This design was run with modified .lib files in place of the original ASAP7 PDK's. Gate delays, capacitances and power were changed (see the excerpt below), so these are not the results of the original ASAP7. The PDK's .lef, .gds and wire RC files are unchanged.

[config.mk]
export PLATFORM = asap7
export DESIGN_NAME = pc_alu_datapath
export DESIGN_NICKNAME = d
export VERILOG_FILES = /design/src/rtl/pc_alu_datapath.sv
export SDC_FILE = /design/constraint.sdc
export NUM_CORES = 1
export LEC_CHECK = 0
export ABC_AREA = 1
export BUFFER_PORTS_ARGS = -buffer_cell BUFx2_ASAP7_75t_R
export CORE_MARGIN = 1
export CORE_UTILIZATION = 30
export CORNER = TC
export CTS_CLUSTER_SIZE = 30
export DETAILED_ROUTE_END_ITERATION = 16
export MAX_ROUTING_LAYER = M5
export PLACE_DENSITY_LB_ADDON = 0.12
export SLEW_MARGIN = 20
export SYNTH_ARGS = -nofsm -noshare
export SYNTH_HDL_FRONTEND = slang
export SYNTH_SLANG_ARGS = --single-unit
export TC_NLDM_LIB_FILES = /design/modified/asap7sc7p5t_AO_RVT_TT_nldm_211120.lib /design/modified/asap7sc7p5t_INVBUF_RVT_TT_nldm_220122.lib /design/modified/asap7sc7p5t_OA_RVT_TT_nldm_211120.lib /design/modified/asap7sc7p5t_SIMPLE_RVT_TT_nldm_211120.lib /design/modified/asap7sc7p5t_SEQ_RVT_TT_nldm_220123.lib
[constraint.sdc]
# times in ps, capacitances in fF
create_clock -name CLOCK -period 540 [get_ports CLOCK]
set_input_delay 54 -clock CLOCK [delete_from_list [all_inputs] [get_ports CLOCK]]
set_output_delay 54 -clock CLOCK [all_outputs]
set_load 1 [all_outputs]
[src/rtl/pc_alu_datapath.sv]
// pc_alu_datapath: one datapath slice holding the program-counter register
// and the combinational ALU. The halves share only the clock; the enclosing
// datapath does the PC+2 routing (PC_OUT -> SRCA, 2 -> SRCB, ADD, ALU_OUT -> PC_IN).
module pc_alu_datapath #(
  parameter int unsigned          WIDTH        = 16,
  parameter logic [WIDTH-1:0]     PC_RESET_VAL = '0
) (
  input  logic             CLOCK,
  input  logic             PC_RESET,
  input  logic             PC_EN,
  input  logic [WIDTH-1:0] PC_IN,
  output logic [WIDTH-1:0] PC_OUT,
  input  logic [WIDTH-1:0] SRCA,
  input  logic [WIDTH-1:0] SRCB,
  input  logic [3:0]       ALUOP,
  output logic [WIDTH-1:0] ALU_OUT,
  output logic             ALU_ZERO,
  output logic             ALU_OVF
);

  // Opcode encoding; 1101..1111 are unassigned and produce a zero result.
  typedef enum logic [3:0] {
    OP_ADD   = 4'b0000,
    OP_SUB   = 4'b0001,
    OP_AND   = 4'b0010,
    OP_OR    = 4'b0011,
    OP_XOR   = 4'b0100,
    OP_NOR   = 4'b0101,
    OP_SLL   = 4'b0110,
    OP_SRL   = 4'b0111,
    OP_SRA   = 4'b1000,
    OP_SLT   = 4'b1001,
    OP_SLTU  = 4'b1010,
    OP_PASSA = 4'b1011,
    OP_PASSB = 4'b1100
  } alu_op_e;

  localparam int unsigned MSB = WIDTH - 1;

  // ---------------------------------------------------------------------------
  // Program counter
  // ---------------------------------------------------------------------------

  logic [WIDTH-1:0] pc_q;

  // PC register: synchronous reset wins over the load enable, otherwise hold.
  // NOTE: sequential state uses non-blocking assignments so every flop samples
  // pre-edge values; blocking here would create simulation order races.
  always_ff @(posedge CLOCK) begin
    if (PC_RESET) begin
      pc_q <= PC_RESET_VAL;
    end else if (PC_EN) begin
      pc_q <= PC_IN;
    end
  end

  assign PC_OUT = pc_q;

  // ---------------------------------------------------------------------------
  // ALU
  // ---------------------------------------------------------------------------

  alu_op_e          op;
  logic [WIDTH-1:0] sum;
  logic [WIDTH-1:0] diff;
  logic             add_ovf;
  logic             sub_ovf;
  logic [3:0]       shamt;
  logic [WIDTH-1:0] sll_res;
  logic [WIDTH-1:0] srl_res;
  logic [WIDTH-1:0] sra_res;
  logic             lt_signed;
  logic             lt_unsigned;
  logic [WIDTH-1:0] result;
  logic             ovf;

  assign op = alu_op_e'(ALUOP);

  // Adder and subtractor; carry/borrow out is dropped, only signed overflow kept.
  always_comb begin
    sum     = SRCA + SRCB;
    diff    = SRCA - SRCB;
    // Same-sign operands whose sum flips sign.
    add_ovf = (SRCA[MSB] == SRCB[MSB]) && (sum[MSB] != SRCA[MSB]);
    // Opposite-sign operands whose difference disagrees with A's sign.
    sub_ovf = (SRCA[MSB] != SRCB[MSB]) && (diff[MSB] != SRCA[MSB]);
  end

  // Barrel shifts; only B[3:0] selects the distance, upper B bits are ignored.
  always_comb begin
    shamt   = SRCB[3:0];
    sll_res = SRCA << shamt;
    srl_res = SRCA >> shamt;
    sra_res = WIDTH'($signed(SRCA) >>> shamt);
  end

  // Set-less-than comparators, signed and unsigned.
  always_comb begin
    lt_signed   = $signed(SRCA) < $signed(SRCB);
    lt_unsigned = SRCA < SRCB;
  end

  // Result select and overflow flag by opcode.
  // NOTE: every output of this block gets a default before the case, so no
  // path leaves a value unassigned and no latch is inferred.
  always_comb begin
    result = '0;
    ovf    = 1'b0;
    unique case (op)
      OP_ADD: begin
        result = sum;
        ovf    = add_ovf;
      end
      OP_SUB: begin
        result = diff;
        ovf    = sub_ovf;
      end
      OP_AND:   result = SRCA & SRCB;
      OP_OR:    result = SRCA | SRCB;
      OP_XOR:   result = SRCA ^ SRCB;
      OP_NOR:   result = ~(SRCA | SRCB);
      OP_SLL:   result = sll_res;
      OP_SRL:   result = srl_res;
      OP_SRA:   result = sra_res;
      OP_SLT:   result = {{(WIDTH-1){1'b0}}, lt_signed};
      OP_SLTU:  result = {{(WIDTH-1){1'b0}}, lt_unsigned};
      OP_PASSA: result = SRCA;
      OP_PASSB: result = SRCB;
      default:  result = '0;
    endcase
  end

  assign ALU_OUT  = result;
  assign ALU_OVF  = ovf;
  // Zero flag follows the result for every opcode, undefined ones included.
  assign ALU_ZERO = (result == '0);

endmodule

[asap7_excerpts/config.mk]
# Some lines of asap7/config.mk
# A value set with ?= is a default, which the design's own settings replace.
export DONT_USE_CELLS          = *x1p*_ASAP7* *xp*_ASAP7*
export DONT_USE_CELLS          += SDF* ICG*
export MIN_ROUTING_LAYER       ?= M2
export MIN_CLK_ROUTING_LAYER   ?= M4
export MAX_ROUTING_LAYER       ?= M7
[asap7_excerpts/tech.lef]
# Some lines of asap7/lef/asap7_tech_1x_201209.lef
LAYER M2
  TYPE ROUTING ;
  DIRECTION HORIZONTAL ;
  WIDTH 0.018 ;
  PITCH 0.045 0.036 ;
END M2
LAYER M3
  TYPE ROUTING ;
  DIRECTION VERTICAL ;
  PITCH 0.036 ;
  WIDTH 0.018 ;
END M3
LAYER M4
  TYPE ROUTING ;
  DIRECTION HORIZONTAL ;
  PITCH 0.048 ;
  WIDTH 0.024 ;
END M4
LAYER M5
  TYPE ROUTING ;
  DIRECTION VERTICAL ;
  PITCH 0.048 ;
  WIDTH 0.024 ;
END M5
LAYER M6
  TYPE ROUTING ;
  DIRECTION HORIZONTAL ;
  PITCH 0.064 ;
  WIDTH 0.032 ;
END M6
LAYER M7
  TYPE ROUTING ;
  DIRECTION VERTICAL ;
  PITCH 0.064 ;
  WIDTH 0.032 ;
  TYPE ROUTING ;
  DIRECTION VERTICAL ;
END M7
# Some lines of asap7/lef/asap7sc7p5t_28_R_1x_220121a.lef
SITE asap7sc7p5t
  CLASS CORE ;
  SIZE 0.054 BY 0.270 ;
END asap7sc7p5t
[asap7_excerpts/setRC.tcl]
# Some lines of asap7/setRC.tcl
# kohm/um and fF/um, for estimates until the routed wires are extracted.
set_layer_rc -layer M2 -resistance 4.62311E-02 -capacitance 1.84542E-01
set_layer_rc -layer M3 -resistance 3.63251E-02 -capacitance 1.53955E-01
set_layer_rc -layer M4 -resistance 2.03083E-02 -capacitance 1.89434E-01
set_layer_rc -layer M5 -resistance 1.93005E-02 -capacitance 1.71593E-01
set_layer_rc -layer M6 -resistance 1.18619E-02 -capacitance 1.76146E-01
set_layer_rc -layer M7 -resistance 1.25311E-02 -capacitance 1.47030E-01
set_wire_rc -signal -resistance 3.23151E-02 -capacitance 1.73323E-01
set_wire_rc -clock -resistance 5.13971E-02 -capacitance 1.44549E-01
[asap7_excerpts/modified/cells.lib]
/* modified .lib: these are not the original PDK's values */
/* Excerpt of the modified library that the flow read. It holds, for a selection of cell families,
   the type with the most total area after synthesis of the first run. It also covers part of the
   worst setup path after layout of the first run. Some of that path's arcs have their delay table,
   with only the index points near the path's slews and loads. Of an arc's conditions, only those
   that set its delay on the path are kept. The other tables are samples, cut to their first index
   points. Units and nominal conditions, the same in each file, are given once. Other cells,
   attributes and tables are omitted. */
/* /design/modified/asap7sc7p5t_AO_RVT_TT_nldm_211120.lib (modified) */
library (asap7sc7p5t_AO_RVT_TT_nldm_211120) {
  delay_model : table_lookup;
  capacitive_load_unit (1,ff);
  leakage_power_unit : "1pW";
  time_unit : "1ps";
  voltage_unit : "1V";
  nom_voltage : 0.7;
  lu_table_template (delay_template_7x7_x1) {
    variable_1 : input_net_transition;
    variable_2 : total_output_net_capacitance;
  }
  power_lut_template (power_template_7x7_x1) {
    variable_1 : input_transition_time;
    variable_2 : total_output_net_capacitance;
  }
  cell (AOI211x1_ASAP7_75t_R) {
    area : 0.17496;
    pin (Y) {
      direction : output;
      function : "(!A1 * !B * !C) + (!A2 * !B * !C)";
      max_capacitance : 46.08;
      timing () {
        related_pin : "B";
        timing_sense : negative_unate;
        timing_type : combinational;
        when : "(!A1 * A2 * !C)";
        cell_rise (delay_template_7x7_x1) {
          index_1 ("5, 10, 20");
          index_2 ("0.72, 1.44, 2.88");
          values ( \
            "12.3086, 16.3379, 24.3027", \
            "13.4949, 17.5504, 25.5516", \
            "15.8583, 19.9589, 27.9598" \
          );
        }
      }
    }
    pin (A1) {
      direction : input;
      capacitance : 0.698149;
      rise_capacitance : 0.691357;
      fall_capacitance : 0.698149;
    }
    pin (A2) {
      direction : input;
      capacitance : 0.769299;
      rise_capacitance : 0.755883;
      fall_capacitance : 0.769299;
    }
    pin (B) {
      direction : input;
      capacitance : 0.748571;
      rise_capacitance : 0.736919;
      fall_capacitance : 0.748571;
    }
    pin (C) {
      direction : input;
      capacitance : 0.819561;
      rise_capacitance : 0.819561;
      fall_capacitance : 0.818983;
    }
  }
  cell (AOI21x1_ASAP7_75t_R) {
    area : 0.11664;
    leakage_power () {
      value : 200.595;
    }
    pin (Y) {
      direction : output;
      function : "(!A1 * !B) + (!A2 * !B)";
      max_capacitance : 23.04;
      internal_power () {
        related_pin : "B";
        when : "(!A1 * !A2)";
        rise_power (power_template_7x7_x1) {
          index_1 ("5, 10");
          index_2 ("0.36, 0.72");
          values ( \
            "0.238438, 0.242148", \
            "0.233037, 0.237652" \
          );
        }
      }
    }
    pin (A1) {
      direction : input;
      capacitance : 0.945642;
      rise_capacitance : 0.934005;
      fall_capacitance : 0.945642;
    }
    pin (A2) {
      direction : input;
      capacitance : 0.818796;
      rise_capacitance : 0.818796;
      fall_capacitance : 0.818095;
    }
    pin (B) {
      direction : input;
      capacitance : 0.964215;
      rise_capacitance : 0.964215;
      fall_capacitance : 0.96254;
    }
  }
}
/* /design/modified/asap7sc7p5t_INVBUF_RVT_TT_nldm_220122.lib (modified) */
library (asap7sc7p5t_INVBUF_RVT_TT_nldm_211120) {
  lu_table_template (delay_template_7x7_x1) {
    variable_1 : input_net_transition;
    variable_2 : total_output_net_capacitance;
  }
  cell (BUFx12f_ASAP7_75t_R) {
    area : 0.26244;
    leakage_power () {
      value : 1227.82;
    }
    pin (Y) {
      direction : output;
      function : "A";
      max_capacitance : 368.64;
    }
    pin (A) {
      direction : input;
      capacitance : 2.08516;
      rise_capacitance : 2.08516;
      fall_capacitance : 2.08385;
    }
  }
  cell (BUFx3_ASAP7_75t_R) {
    area : 0.08748;
    pin (Y) {
      direction : output;
      function : "A";
      max_capacitance : 92.16;
      timing () {
        related_pin : "A";
        timing_sense : positive_unate;
        timing_type : combinational;
        cell_rise (delay_template_7x7_x1) {
          index_1 ("20, 40");
          index_2 ("1.44, 2.88");
          values ( \
            "31.6189, 35.2944", \
            "39.722, 43.507" \
          );
        }
      }
    }
    pin (A) {
      direction : input;
      capacitance : 0.560335;
      rise_capacitance : 0.560335;
      fall_capacitance : 0.560314;
    }
  }
  cell (INVx1_ASAP7_75t_R) {
    area : 0.04374;
    leakage_power () {
      value : 79.8077;
    }
    pin (Y) {
      direction : output;
      function : "!A";
      max_capacitance : 46.08;
      timing () {
        related_pin : "A";
        timing_sense : negative_unate;
        timing_type : combinational;
        cell_rise (delay_template_7x7_x1) {
          index_1 ("10, 20");
          index_2 ("0.72, 1.44");
          values ( \
            "10.4392, 13.9391", \
            "13.9118, 18.3223" \
          );
        }
      }
    }
    pin (A) {
      direction : input;
      capacitance : 0.539337;
      rise_capacitance : 0.539337;
      fall_capacitance : 0.539093;
    }
  }
}
/* /design/modified/asap7sc7p5t_OA_RVT_TT_nldm_211120.lib (modified) */
library (asap7sc7p5t_OA_RVT_TT_nldm_211120) {
  lu_table_template (delay_template_7x7_x1) {
    variable_1 : input_net_transition;
    variable_2 : total_output_net_capacitance;
  }
  power_lut_template (power_template_7x7_x1) {
    variable_1 : input_transition_time;
    variable_2 : total_output_net_capacitance;
  }
  cell (OA211x2_ASAP7_75t_R) {
    area : 0.11664;
    pin (Y) {
      direction : output;
      function : "(A1 * B * C) + (A2 * B * C)";
      max_capacitance : 92.16;
      timing () {
        related_pin : "A2";
        timing_sense : positive_unate;
        timing_type : combinational;
        cell_rise (delay_template_7x7_x1) {
          index_1 ("10, 20, 40, 80");
          index_2 ("1.44, 2.88, 5.76");
          values ( \
            "30.1768, 34.8112, 42.5363", \
            "33.5895, 38.2586, 45.9754", \
            "39.8812, 44.4877, 52.2239", \
            "48.5782, 53.3366, 61.193" \
          );
        }
      }
    }
    pin (A1) {
      direction : input;
      capacitance : 0.527139;
      rise_capacitance : 0.521773;
      fall_capacitance : 0.527139;
    }
    pin (A2) {
      direction : input;
      capacitance : 0.558261;
      rise_capacitance : 0.557983;
      fall_capacitance : 0.558261;
    }
    pin (B) {
      direction : input;
      capacitance : 0.425317;
      rise_capacitance : 0.425317;
      fall_capacitance : 0.418553;
    }
    pin (C) {
      direction : input;
      capacitance : 0.43681;
      rise_capacitance : 0.43681;
      fall_capacitance : 0.427524;
    }
  }
  cell (OAI21x1_ASAP7_75t_R) {
    area : 0.11664;
    leakage_power () {
      value : 182.111;
    }
    pin (Y) {
      direction : output;
      function : "(!A1 * !A2) + (!B)";
      max_capacitance : 46.08;
      internal_power () {
        related_pin : "B";
        when : "(!A1 * A2)";
        rise_power (power_template_7x7_x1) {
          index_1 ("5, 10, 20");
          index_2 ("0.72, 1.44");
          values ( \
            "0.43522, 0.439895", \
            "0.422543, 0.431009", \
            "0.417034, 0.419508" \
          );
        }
      }
    }
    pin (A1) {
      direction : input;
      capacitance : 1.20139;
      rise_capacitance : 1.20139;
      fall_capacitance : 1.18481;
    }
    pin (A2) {
      direction : input;
      capacitance : 1.0287;
      rise_capacitance : 1.0287;
      fall_capacitance : 1.02862;
    }
    pin (B) {
      direction : input;
      capacitance : 1.35075;
      rise_capacitance : 1.34843;
      fall_capacitance : 1.35075;
    }
  }
}
/* /design/modified/asap7sc7p5t_SIMPLE_RVT_TT_nldm_211120.lib (modified) */
library (asap7sc7p5t_SIMPLE_RVT_TT_nldm_211120) {
  lu_table_template (delay_template_7x7_x1) {
    variable_1 : input_net_transition;
    variable_2 : total_output_net_capacitance;
  }
  power_lut_template (power_template_7x7_x1) {
    variable_1 : input_transition_time;
    variable_2 : total_output_net_capacitance;
  }
  cell (AND2x2_ASAP7_75t_R) {
    area : 0.08748;
    leakage_power () {
      value : 151.284;
    }
    pin (Y) {
      direction : output;
      function : "(A * B)";
      max_capacitance : 92.16;
    }
    pin (A) {
      direction : input;
      capacitance : 0.449493;
      rise_capacitance : 0.449493;
      fall_capacitance : 0.437196;
    }
    pin (B) {
      direction : input;
      capacitance : 0.489479;
      rise_capacitance : 0.489203;
      fall_capacitance : 0.489479;
    }
  }
  cell (AND4x1_ASAP7_75t_R) {
    area : 0.10206;
    pin (Y) {
      direction : output;
      function : "(A * B * C * D)";
      max_capacitance : 46.08;
      timing () {
        related_pin : "C";
        timing_sense : positive_unate;
        timing_type : combinational;
        cell_rise (delay_template_7x7_x1) {
          index_1 ("5, 10");
          index_2 ("0.72, 1.44");
          values ( \
            "31.7437, 36.28", \
            "32.8624, 37.3849" \
          );
        }
      }
    }
    pin (A) {
      direction : input;
      capacitance : 0.552997;
      rise_capacitance : 0.551921;
      fall_capacitance : 0.552997;
    }
    pin (B) {
      direction : input;
      capacitance : 0.513845;
      rise_capacitance : 0.513845;
      fall_capacitance : 0.503287;
    }
    pin (C) {
      direction : input;
      capacitance : 0.510853;
      rise_capacitance : 0.510853;
      fall_capacitance : 0.498564;
    }
    pin (D) {
      direction : input;
      capacitance : 0.528034;
      rise_capacitance : 0.528034;
      fall_capacitance : 0.515966;
    }
  }
  cell (FAx1_ASAP7_75t_R) {
    area : 0.20412;
    leakage_power () {
      value : 203.701;
    }
    pin (CON) {
      direction : output;
      function : "(!A * !B) + (!A * !CI) + (!B * !CI)";
      max_capacitance : 46.08;
    }
    pin (SN) {
      direction : output;
      function : "(A * B * !CI) + (A * !B * CI) + (!A * B * CI) + (!A * !B * !CI)";
      max_capacitance : 46.08;
      timing () {
        related_pin : "A";
        timing_sense : non_unate;
        timing_type : combinational;
        cell_fall (delay_template_7x7_x1) {
          index_1 ("10, 20, 40");
          index_2 ("0.72, 1.44");
          values ( \
            "60.2128, 81.0493", \
            "64.46, 85.439", \
            "72.0503, 93.3854" \
          );
        }
      }
    }
    pin (A) {
      direction : input;
      capacitance : 1.69907;
      rise_capacitance : 1.69566;
      fall_capacitance : 1.69907;
    }
    pin (B) {
      direction : input;
      capacitance : 1.85694;
      rise_capacitance : 1.85615;
      fall_capacitance : 1.85694;
    }
    pin (CI) {
      direction : input;
      capacitance : 1.38985;
      rise_capacitance : 1.38784;
      fall_capacitance : 1.38985;
    }
  }
  cell (NAND2x1_ASAP7_75t_R) {
    area : 0.08748;
    leakage_power () {
      value : 97.622;
    }
    pin (Y) {
      direction : output;
      function : "(!A) + (!B)";
      max_capacitance : 46.08;
    }
    pin (A) {
      direction : input;
      capacitance : 1.02979;
      rise_capacitance : 1.02979;
      fall_capacitance : 0.99213;
    }
    pin (B) {
      direction : input;
      capacitance : 1.02994;
      rise_capacitance : 1.0284;
      fall_capacitance : 1.02994;
    }
  }
  cell (NAND2x2_ASAP7_75t_R) {
    area : 0.1458;
    pin (Y) {
      direction : output;
      function : "(!A) + (!B)";
      max_capacitance : 92.16;
      timing () {
        related_pin : "A";
        timing_sense : negative_unate;
        timing_type : combinational;
        cell_fall (delay_template_7x7_x1) {
          index_1 ("10, 20, 40");
          index_2 ("1.44, 2.88");
          values ( \
            "13.9269, 17.3261", \
            "16.7332, 20.7245", \
            "20.7819, 25.7295" \
          );
        }
      }
    }
    pin (A) {
      direction : input;
      capacitance : 1.99893;
      rise_capacitance : 1.99893;
      fall_capacitance : 1.92144;
    }
    pin (B) {
      direction : input;
      capacitance : 2.1211;
      rise_capacitance : 2.11967;
      fall_capacitance : 2.1211;
    }
  }
  cell (NOR2x1_ASAP7_75t_R) {
    area : 0.08748;
    leakage_power () {
      value : 127.197;
    }
    pin (Y) {
      direction : output;
      function : "(!A * !B)";
      max_capacitance : 46.08;
      timing () {
        related_pin : "A";
        timing_sense : negative_unate;
        timing_type : combinational;
        cell_fall (delay_template_7x7_x1) {
          index_1 ("10, 20, 40");
          index_2 ("0.72, 1.44");
          values ( \
            "11.3178, 13.9852", \
            "14.7539, 17.7409", \
            "19.5579, 23.7491" \
          );
        }
      }
      internal_power () {
        related_pin : "B";
        rise_power (power_template_7x7_x1) {
          index_1 ("5, 10, 20");
          index_2 ("0.72, 1.44");
          values ( \
            "0.16878, 0.172088", \
            "0.163429, 0.168519", \
            "0.159755, 0.162467" \
          );
        }
      }
    }
    pin (A) {
      direction : input;
      capacitance : 1.08147;
      rise_capacitance : 1.04084;
      fall_capacitance : 1.08147;
    }
    pin (B) {
      direction : input;
      capacitance : 1.09855;
      rise_capacitance : 1.09855;
      fall_capacitance : 1.09589;
    }
  }
  cell (OR2x2_ASAP7_75t_R) {
    area : 0.08748;
    leakage_power () {
      value : 133.666;
    }
    pin (Y) {
      direction : output;
      function : "(A) + (B)";
      max_capacitance : 92.16;
      timing () {
        related_pin : "A";
        timing_sense : positive_unate;
        timing_type : combinational;
        cell_rise (delay_template_7x7_x1) {
          index_1 ("5, 10, 20");
          index_2 ("1.44, 2.88, 5.76");
          values ( \
            "20.9329, 24.7499, 31.578", \
            "22.9289, 26.7639, 33.5951", \
            "26.7387, 30.5241, 37.3526" \
          );
        }
      }
    }
    pin (A) {
      direction : input;
      capacitance : 0.50165;
      rise_capacitance : 0.490503;
      fall_capacitance : 0.50165;
    }
    pin (B) {
      direction : input;
      capacitance : 0.515556;
      rise_capacitance : 0.515556;
      fall_capacitance : 0.514363;
    }
  }
  cell (XOR2x2_ASAP7_75t_R) {
    area : 0.16038;
    leakage_power () {
      value : 282.368;
    }
    pin (Y) {
      direction : output;
      function : "(A * !B) + (!A * B)";
      max_capacitance : 92.16;
      timing () {
        related_pin : "B";
        timing_sense : negative_unate;
        timing_type : combinational;
        when : "A";
        cell_rise (delay_template_7x7_x1) {
          index_1 ("5, 10, 20");
          index_2 ("1.44, 2.88, 5.76");
          values ( \
            "30.5824, 34.1453, 40.2696", \
            "32.2184, 35.7816, 41.8821", \
            "35.475, 39.0377, 45.1564" \
          );
        }
      }
    }
    pin (A) {
      direction : input;
      capacitance : 0.966879;
      rise_capacitance : 0.881104;
      fall_capacitance : 0.966879;
    }
    pin (B) {
      direction : input;
      capacitance : 1.02063;
      rise_capacitance : 1.02063;
      fall_capacitance : 1.01255;
    }
  }
}
/* /design/modified/asap7sc7p5t_SEQ_RVT_TT_nldm_220123.lib (modified) */
library (asap7sc7p5t_SEQ_RVT_TT_nldm_220123) {
  lu_table_template (delay_template_7x7) {
    variable_1 : input_net_transition;
    variable_2 : total_output_net_capacitance;
  }
  cell (DFFHQNx1_ASAP7_75t_R) {
    area : 0.2916;
    leakage_power () {
      value : 206.763;
    }
    pin (QN) {
      direction : output;
      function : "IQN";
      max_capacitance : 46.08;
      timing () {
        related_pin : "CLK";
        timing_sense : non_unate;
        timing_type : rising_edge;
        cell_rise (delay_template_7x7) {
          index_1 ("5, 10, 20");
          index_2 ("0.72, 1.44, 2.88");
          values ( \
            "46.4167, 51.2409, 59.098", \
            "48.1252, 52.9548, 60.8135", \
            "51.3509, 56.1819, 64.0397" \
          );
        }
      }
    }
    pin (CLK) {
      direction : input;
      capacitance : 0.488978;
      rise_capacitance : 0.488701;
      fall_capacitance : 0.488978;
    }
    pin (D) {
      direction : input;
      capacitance : 0.575587;
      rise_capacitance : 0.575587;
      fall_capacitance : 0.572377;
    }
    ff (IQN,IQNN) {
      clocked_on : "CLK";
      next_state : "!D";
    }
  }
}
(results with the modified .lib)
Cells and area after synthesis of the first run, for the excerpt's cell types
instances and area
  cell type         count  area of all instances (um^2)
  AOI21x1           117    13.647
  OAI21x1           87     10.148
  NOR2x1            100    8.748
  INVx1             147    6.430
  AND2x2            65     5.686
  AOI211x1          31     5.424
  DFFHQNx1          16     4.666
  XOR2x2            27     4.330
  NAND2x1           37     3.237
  BUFx12f           11     2.887
  BUFx3             25     2.187
  FAx1              3      0.612
  AND4x1            5      0.510
  NAND2x2           2      0.292
  OR2x2             3      0.262
  OA211x2           1      0.117
  other types (22)  253    29.073
  all cells         930    98.255

Slew, load and delay along the final worst setup path of the first run
Loads are pin plus wire capacitance. Wire resistance can move a delay away from a plain table lookup.

launch
  path type = input to output
  input arrival = 54.0 ps

arc by arc
  cell type  pins   transitions  wire delay to the input (ps)  input transition (ps)  output load (fF)  cell delay (ps)
  BUFx12f    A->Y   fall->fall   0.2                           0.6                    4.37              21.7
  XOR2x2     B->Y   fall->rise   0.4                           11.8                   1.76              33.5
  NOR2x1     A->Y   rise->fall   0.1                           13.2                   0.57              11.8
  INVx1      A->Y   fall->rise   0.0                           11.2                   0.90              11.7
  AOI21x1    A2->Y  rise->fall   0.1                           13.7                   3.76              17.3
  AOI21x1    A2->Y  fall->rise   1.2                           29.1                   2.21              21.1
  INVx2      A->Y   rise->fall   0.3                           27.1                   1.05              11.5
  AOI21x1    A2->Y  fall->rise   0.1                           11.8                   2.72              18.7
  OA211x2    A2->Y  rise->rise   0.8                           30.0                   2.41              39.8
  FAx1       A->SN  rise->fall   0.1                           21.0                   0.99              72.6
  AOI22x1    A1->Y  fall->rise   0.1                           66.1                   0.53              24.0
  AND2x2     B->Y   rise->rise   0.0                           26.1                   0.65              25.8
  AND4x1     C->Y   rise->rise   0.0                           9.5                    0.65              32.3
  INVx1      A->Y   rise->fall   0.0                           15.4                   0.83              11.3
  AOI211x1   B->Y   fall->rise   0.1                           11.7                   1.14              16.3
  AND2x2     A->Y   rise->rise   0.1                           23.5                   2.06              27.6
  NAND2x2    A->Y   rise->fall   0.2                           16.2                   1.46              15.7
  NOR3x1     B->Y   fall->rise   0.1                           20.5                   0.58              15.8
  BUFx3      A->Y   rise->rise   0.0                           21.5                   1.14              31.4

end of the path
  arrival = 518.1 ps
  data required time = 486.0 ps
  slack = -32.1 ps

(results with the modified .lib)
==> results of run 1 <==
[path summary, 6_finish.rpt]
path	start	endpoint	slack (ps)
worst min register to register	PC_OUT[13]	PC_OUT[13]	90
worst min-delay path	PC_IN[0]	PC_OUT[0]	3
worst max-delay path	SRCB[1]	ALU_ZERO	-32
worst max register to register	PC_OUT[5]	PC_OUT[5]	411
[metrics by stage]
| step | worst slack (ps) | hold WS, ps |
|---|---|---|
| after floorplan | -4.32 | 67.4 |
| after global placement | -55.4 | 89.3 |
| after detailed placement | -57.6 | 89.4 |
| after CTS | -35.0 | 2.52 |
| after global routing | -50.5 | 1.30 |
| final | -32.1 | 3.39 |
[layer usage]
metal  wire length, um  part of all wire  global-route usage
M2                1370              0.41               0.230
M6                   0                 0                   -
M4                 167             0.050              0.0102
M3                1730              0.52               0.219
M5                  65             0.020              0.0117
M7                   0                 0                   -
[cell families after synthesis]
kind of cell	share of synthesized area
AOI/OAI and AO/OA	0.438
xor gates and xnor gates	0.0669
adders and majority gates	0.00623
buffers and inverters	0.160
DFF	0.0475
and+or+nand+nor	0.281
[critical path, delay by kind of cell]
family,cells,cell delay (ps)
xor+xnor,1,34
simple gates,6,129
fa+ha+maj,1,73
compound gates,6,137
buf+inv,5,88
[placed cells by master, fill, tap and decap left out, drive strengths merged]
cell    count
NOR3       13
OAI21      87
AO221       1
AOI22      32
OR2         3
AND4        5
DFFHQN     16
NOR2      112
XNOR2      14
AND2       75
OA21       50
NAND2      39
FA          3
OA211       1
AO21       30
AOI221      5
XOR2       27
OA22        1
AOI21     117
AOI211     31
AND3       38
OR3         3
BUF       259
INV       164
[power by group]
| part | leakage (nW) | internal [mW] | switching, mW |
|---|---|---|---|
| registers | 3.27 | 0.0416 | 0.000587 |
| clock network | 0.617 | 0.0126 | 0.0116 |
| logic | 139 | 0.129 | 0.139 |
| total | 143 | 0.183 | 0.151 |
[cells in the mapped netlist, types with 12 or more instances]
cell type / count
BUFx3: 25
OAI21x1: 87
XNOR2x2: 14
NOR3x1: 13
AO21x1: 30
NAND2x1: 37
INVx1: 147
NOR2x1: 100
AOI211x1: 31
AOI21x1: 117
AND2x2: 65
DFFHQNx1: 16
AND3x1: 38
AOI22x1: 32
NOR2x2: 12
OA21x2: 50
XOR2x2: 27
[what timing repair did]
| action | 4_1_cts | 5_1_grt |
|---|---|---|
| endpoints found under the setup margin | 3 | 5 |
| gates cloned | 0 | 0 |
| pin swaps | 30 | 6 |
| resized for setup | 47 | 7 |
| setup buffers | 3 | 2 |
[cell type report]
cell class                      count  area, um2
Inverter                          163       7.77
Clock buffer                        3      0.306
Multi-Input combinational cell    687       78.4
Sequential cell                    16       4.67
Tap cell                          132       3.85
Fill cell                        1772        204
Timing Repair Buffer              256       22.7
Clock inverter                      1     0.0583
==> results.toml, run 1 <==
[drt]
drt_iter0_markers = 98
firstDrtPassIters = 4
routed_via_density = 6.91
drc = 0
wl_um = 3330
vias = 8696
routedWlPerCell_um = 2.65
antenna_left = 0

[critical_path]
critPathMaxStageDelay_ps = 73
critPathCaptureType = "output port"
startpoint_type = "input pin"
critPathKind = "in -> out"
cpMaxStageDelayCell = "FAx1"
cp_common_cell = "AOI21x1"
cp.required_ps = 486
crit_arrival_ps = 518
cp_max_fo = 3
crit_chain = "BUFx12f, XOR2x2, NOR2x1, INVx1, AOI21x1, AOI21x1, INVx2, AOI21x1, OA211x2, FAx1, AOI22x1, AND2x2, AND4x1, INVx1, AOI211x1, AND2x2, NAND2x2, NOR3x1, BUFx3"
ff2ff_path_depth = 3

[place]
io_buffers = 88
placed_cell_area_um2 = 116
dp_hpwl_um = 2890
place.gp.congestion = 0.696
dp_cells = 1249

[min_path]
hold_path_class = "in -> reg"
hold_depth = 2

[clock_tree]
clock_sinks = 16
cts_tree = "built"
cts_buffers = 3
insertion_delay_ps = 81
clk_pin_slew_ps = 31
htree_levels = 1
cts-root-buf = "BUFx4"
clk_path_buf_depth = 2
cts_hold_buf = 0

[floorplanning]
fp.dieArea_um2 = 404
coreArea_um2 = 321
ios = 89
die_y_um = 20.1
die_w_um = 20.1
row_count = 66
start_util = 0.306

[sta]
period_minus_slack_ps = 572
finClkSkew_ps = 0
hold_violations = 0
relSlewSlack = 0.539
tightest_slew_ps = 148
fmax_mhz = 1750
drv_slew = 0
setup_viol = 2
grt_setup_unrepaired = "true"
finalWorstSetupSlack_ps = -32.1
setup_tns_ps = -38.7
min_period_over_period = 1.06

[yosys]
ys_types = 38
synth-seq-cells = 16
synth_nets = 988
yosys.area.top_type = "AOI21x1"
synth_area_leaders = "AOI21x1 14%, OAI21x1 10%, NOR2x1 8.9%"
syn_avg_cell_area_um2 = 0.106
synth_cells = 930
synth_top_area_frac = 0.139
ys_warn_count = 1
synth_area_um2 = 98.3
ys_async_sr_fraction = 0
yosysSeqAreaShare = 0.0475
synth_flop_cell = "DFFHQNx1"

[global_route]
grt_start_max_net_pins = 26
grt_pass1_vias = 7935
grt_first_pass_wirelength_um = 4880
grt_overflow = 0
grt_use_total = 0.128

[power_and_ir_drop]
p_leak_nw = 143
power_density_nw_per_um2 = 2840
ir_drop_uv = 860
total_power_uw = 334

[cells_and_area]
drive_gt1_frac = 0.428
area_growth_pct = 19.8
design_area_um2 = 118
fin_util = 0.366
antenna-diode-count = 0
largest_reg_flops = 16
nets = 1185
layoutNonFillerInstCount = 1258

[run_status]
status = "finished, violations left"
violations = "setup timing"

[run]
cap_violations = 0
No activity file was read; power rests on OpenSTA's default activity.
==> inputs of run 2 (changes only) <==
clock period = 470 ps   (was 540 ps; I/O delays follow)
(results with the modified .lib)
==> results.toml, run 2 (synthesis results as in run 1) <==
[run_status]
status = "finished, violations left"
violations = "setup timing"

[floorplanning]
die_w_um = 20.1
start_util = 0.306
die_y_um = 20.1
fp.dieArea_um2 = 404
coreArea_um2 = 321
ios = 89
row_count = 66

[cells_and_area]
mostFrequentLayoutCells = "199 x BUFx3, 130 x INVx1, 117 x AOI21x1"
nets = 1262
antenna-diode-count = 0
area_growth_pct = 30.2
drive_gt1_frac = 0.473
largest_reg_flops = 16
n_fill_cell = 1776
final_common_cell = "BUFx3"

[sta]
tightest_slew_ps = 144
drv_slew = 0
finClkSkew_ps = 0
setup_viol = 9
grt_setup_unrepaired = "true"
min_period_over_period = 1.18
setup_tns_ps = -378
finalWorstSetupSlack_ps = -84.8
relSlewSlack = 0.549
fmax_mhz = 1800
hold_violations = 0
period_minus_slack_ps = 555

[global_route]
grt_overflow = 0
grt_start_max_net_pins = 22
grt_pass1_vias = 8190
grt_use_total = 0.128
grt_first_pass_wirelength_um = 4880

[clock_tree]
clk_path_buf_depth = 2
cts_tree = "built"
clock_sinks = 16
cts_buffers = 3
insertion_delay_ps = 80
cts-root-buf = "BUFx4"
htree_levels = 1
clk_pin_slew_ps = 31

[critical_path]
crit_end = "ALU_ZERO"
ff2ff_path_depth = 3
reg2reg_slack_ps = 340
cp_max_fo = 4
cp.required_ps = 423
crit_chain = "BUFx12f, XOR2x2, NOR2x2, NAND2x2, NOR2x1, AOI21x1, OA211x2, FAx1, AOI22x1, AND2x2, AND4x1, INVx1, AOI211x1, AND2x2, NAND2x2, NOR3x1, BUFx3"
rr_endpoint = "PC_OUT[0]"
critPathKind = "in -> out"
cpMaxStageDelayCell = "FAx1"
cp-startpoint = "SRCA[12]"
r2r-start = "PC_OUT[0]"
critPathMaxStageDelay_ps = 72
crit_arrival_ps = 508
critPathCaptureType = "output port"
startpoint_type = "input pin"

[power_and_ir_drop]
power_density_nw_per_um2 = 3230
ir_drop_uv = 1190
p_leak_nw = 167

[drt]
drt_iter0_markers = 80
drc = 0
routed_via_density = 6.82
antenna_left = 0
wl_m2_um = 1390
firstDrtPassIters = 4
wl_um = 3390
route.m4.wl_um = 160
dr.max_layer_used = "M5"
wl_m3_um = 1770
routedWlPerCell_um = 2.54
vias = 9104

[min_path]
hp-start = "PC_IN[5]"
hold_path_class = "in -> reg"

[place]
place.gp.congestion = 0.695
pre_cts_ws_ps = -123
dp_hpwl_um = 2920
io_buffers = 88

[run]
cap_violations = 0
## run 2: cell types whose count changed in the layout (fill, tap and decap cells not counted), moves of 4 or more
| cell | change |
|---|---|
| BUFx6f | +18 |
| INVx2 | +4 |
| BUFx12f | +12 |
| INVx1 | -5 |
| BUFx2 | +13 |
| BUFx3 | +33 |
## run 2: area by class of cell
| cell class | count | area, um2 | area share |
|---|---|---|---|
| sequential | 16 | 4.67 | 0.0365 |
| inverter | 163 | 7.87 | 0.0616 |
| multi-input combinational | 687 | 78.7 | 0.615 |
| clock buffer | 3 | 0.306 | 0.00239 |
| timing repair buffer | 333 | 32.5 | 0.254 |
| tap | 132 | 3.85 | 0.0301 |
| clock inverter | 1 | 0.0583 | 0.000456 |
## run 2: where the power goes
part / leakage [nW] / switching, mW / total, mW / internal, mW
clock network: 0.617 / 0.0131 / 0.0277 / 0.0145
registers: 3.27 / 0.000714 / 0.0485 / 0.0478
logic: 163 / 0.165 / 0.337 / 0.172
## run 2: routing by layer
metal / global-route usage / up-vias
M7: - / -
M6: - / 0
M5: 0.0115 / 0
M4: 0.00748 / 67
M3: 0.220 / 387
M2: 0.230 / 5052
M1: - / 3598
## run 2: through the flow
| stage | utilization | area, um2 | cells | total power, mW | hold slack (ps) |
|---|---|---|---|---|---|
| 3_3_place_gp | 0.375 | 121 | 1298 | 0.364 | 86.1 |
| 6_report | 0.398 | 128 | 1335 | 0.413 | 23.9 |
| 4_1_cts | 0.392 | 126 | 1327 | 0.408 | 23.5 |
| 2_1_floorplan | - | 100 | 930 | 0.271 | 60.4 |
| 5_1_grt | 0.398 | 128 | 1335 | 0.428 | 21.6 |
| 3_5_place_dp | 0.375 | 121 | 1298 | 0.363 | 86.3 |
## run 2: critical path, delay by kind of cell
kind                     cells  cell delay, ps
XOR/XNOR                     1              37
buffers and inverters        3              65
AND/OR/NAND/NOR              8             184
AO/OA/AOI/OAI                4             100
adder cells (fa/ha/maj)      1              71
## run 2: timing repair
item	in CTS	in global routing
hold buffers	16	0
setup buffers	9	6
setup endpoints to repair	18	18
gates cloned	0	2
pin swaps	43	17
resized for setup	90	21
endpoints found under the hold margin	16	0
## run 2: worst min path at each step
stage,endpoint,slack [ps],depth (start not counted)
floorplan,PC_OUT[0],60,1
global placement,PC_OUT[8],86,2
detailed placement,PC_OUT[15],86,2
CTS,PC_OUT[15],23,3
global route,PC_OUT[15],22,3
finish,PC_OUT[5],24,3
==> inputs of run 3 (changes only) <==
CORE_MARGIN = 1.2   (was 1)
(results with the modified .lib)
==> results.toml, run 3 (synthesis results as in run 1) <==
[clock_tree]
htree_levels = 1
cts_tree = "built"
clock_sinks = 16
clk_pin_slew_ps = 32
clk_path_buf_depth = 2
insertion_delay_ps = 80
cts_buffers = 3
cts-root-buf = "BUFx4"

[critical_path]
cp.required_ps = 423
critPathKind = "in -> out"
rr_endpoint = "PC_OUT[12]"
startpoint_type = "input pin"
r2r-start = "PC_OUT[12]"
critPathCaptureType = "output port"
reg2reg_slack_ps = 340
crit_arrival_ps = 518
cp_max_fo = 3
ff2ff_path_depth = 3

[drt]
vias = 9131
firstDrtPassIters = 4
routedWlPerCell_um = 2.55
routed_via_density = 6.88
wl_um = 3390
drt_iter0_markers = 123
drc = 0
antenna_left = 0

[global_route]
grt_pass1_vias = 8370
grt_use_total = 0.126
grt_overflow = 0
grt_first_pass_wirelength_um = 4940
grt_start_max_net_pins = 29

[floorplanning]
row_count = 66
fp.dieArea_um2 = 420
coreArea_um2 = 321
start_util = 0.306
ios = 89
die_y_um = 20.5
die_w_um = 20.5

[run_status]
violations = "setup timing"
status = "finished, violations left"

[min_path]
hold_depth = 3
hp-start = "PC_IN[10]"
hold_path_class = "in -> reg"
whs_endpoint = "PC_OUT[10]"

[sta]
tightest_slew_ps = 149
hold_violations = 0
min_period_over_period = 1.20
drv_slew = 0
finalWorstSetupSlack_ps = -95.3
finClkSkew_ps = 0
grt_setup_unrepaired = "true"
setup_tns_ps = -382
setup_viol = 10
fmax_mhz = 1770
period_minus_slack_ps = 565
relSlewSlack = 0.534

[power_and_ir_drop]
ir_drop_uv = 1040
p_sw_frac = 0.435
power_density_nw_per_um2 = 3250
seqPwrFrac = 0.117
clock_power_share = 0.068
internal_power_uw = 233
combPwrFrac = 0.815
p_leak_nw = 164
p_switching_uw = 180

[place]
dp_cells = 1286
place.gp.congestion = 0.680
io_buffers = 88
dp_hpwl_um = 2890

[run]
cap_violations = 0

[cells_and_area]
largest_reg_flops = 16
mostFrequentLayoutCells = "205 x BUFx3, 130 x INVx1, 117 x AOI21x1"
nets = 1255
layoutNonFillerInstCount = 1328
drive_gt1_frac = 0.473
final_common_cell = "BUFx3"
antenna-diode-count = 0
area_growth_pct = 29.4
## run 3: per-stage QoR
step	power, mW	worst slack, ps	instance area [um2]	hold WS [ps]	util
2_1_floorplan	0.271	-60.3	100	60.4	-
3_3_place_gp	0.362	-116	119	86.1	0.370
3_5_place_dp	0.361	-122	119	86.4	0.370
4_1_cts	0.407	-99.3	125	22.8	0.389
5_1_grt	0.429	-117	127	22.4	0.395
6_report	0.413	-95.3	127	23.1	0.395
## run 3: worst max path at each step
stage	startpoint	end	slack, ps
after floorplan	SRCA[1]	ALU_ZERO	-60
after global placement	SRCB[1]	ALU_ZERO	-116
after detailed placement	SRCB[1]	ALU_ZERO	-122
after CTS	SRCB[1]	ALU_ZERO	-99
after global routing	SRCB[1]	ALU_ZERO	-117
final	SRCB[1]	ALU_ZERO	-95
## run 3: area by class of cell
cell class / instances / area [um2]
Timing Repair Buffer: 326 / 31.2
Clock inverter: 1 / 0.0583
Fill cell: 1816 / 194
Sequential cell: 16 / 4.67
Tap cell: 132 / 3.85
Clock buffer: 3 / 0.306
Multi-Input combinational cell: 687 / 79.1
Inverter: 163 / 7.89
## run 3: power by group through the flow
stage | sequential, mW | combinational, mW | clock [mW]
2_1_floorplan | 0.0502 | 0.220 | 0
3_3_place_gp | 0.0503 | 0.311 | 0
3_5_place_dp | 0.0503 | 0.311 | 0
4_1_cts | 0.0485 | 0.330 | 0.0284
5_1_grt | 0.0486 | 0.351 | 0.0297
6_report | 0.0484 | 0.337 | 0.0282
## run 3: routing by layer
metal | vias to the layer above | GRT usage | routed length (um)
M1 | 3584 | - | -
M2 | 5010 | 0.224 | 1360
M3 | 451 | 0.216 | 1730
M4 | 86 | 0.00907 | 203
M5 | 0 | 0.0123 | 104
M6 | 0 | - | 0
M7 | - | - | 0
## run 3: timing repair
| action | in CTS | in global routing |
|---|---|---|
| pin swaps | 42 | 26 |
| endpoints found under the setup margin | 18 | 15 |
| endpoints found under the hold margin | 16 | 0 |
| gates resized for setup | 98 | 31 |
| setup buffers | 10 | 9 |
| gates cloned | 3 | 1 |
| hold buffers | 16 | 0 |
## run 3: worst max-delay path, stage by stage
cell and delay [ps]:
BUFx12f 22, XOR2x2 27, NOR2x1 13, INVx2 10, AOI21x1 21, AOI21x1 21
INVx2 13, AOI21x1 15, OA211x2 44, FAx1 76, AOI22x1 24, AND2x2 24
AND4x1 33, INVx1 12, AOI211x1 18, AND2x2 31, NAND2x2 15, NOR3x1 15
BUFx3 32
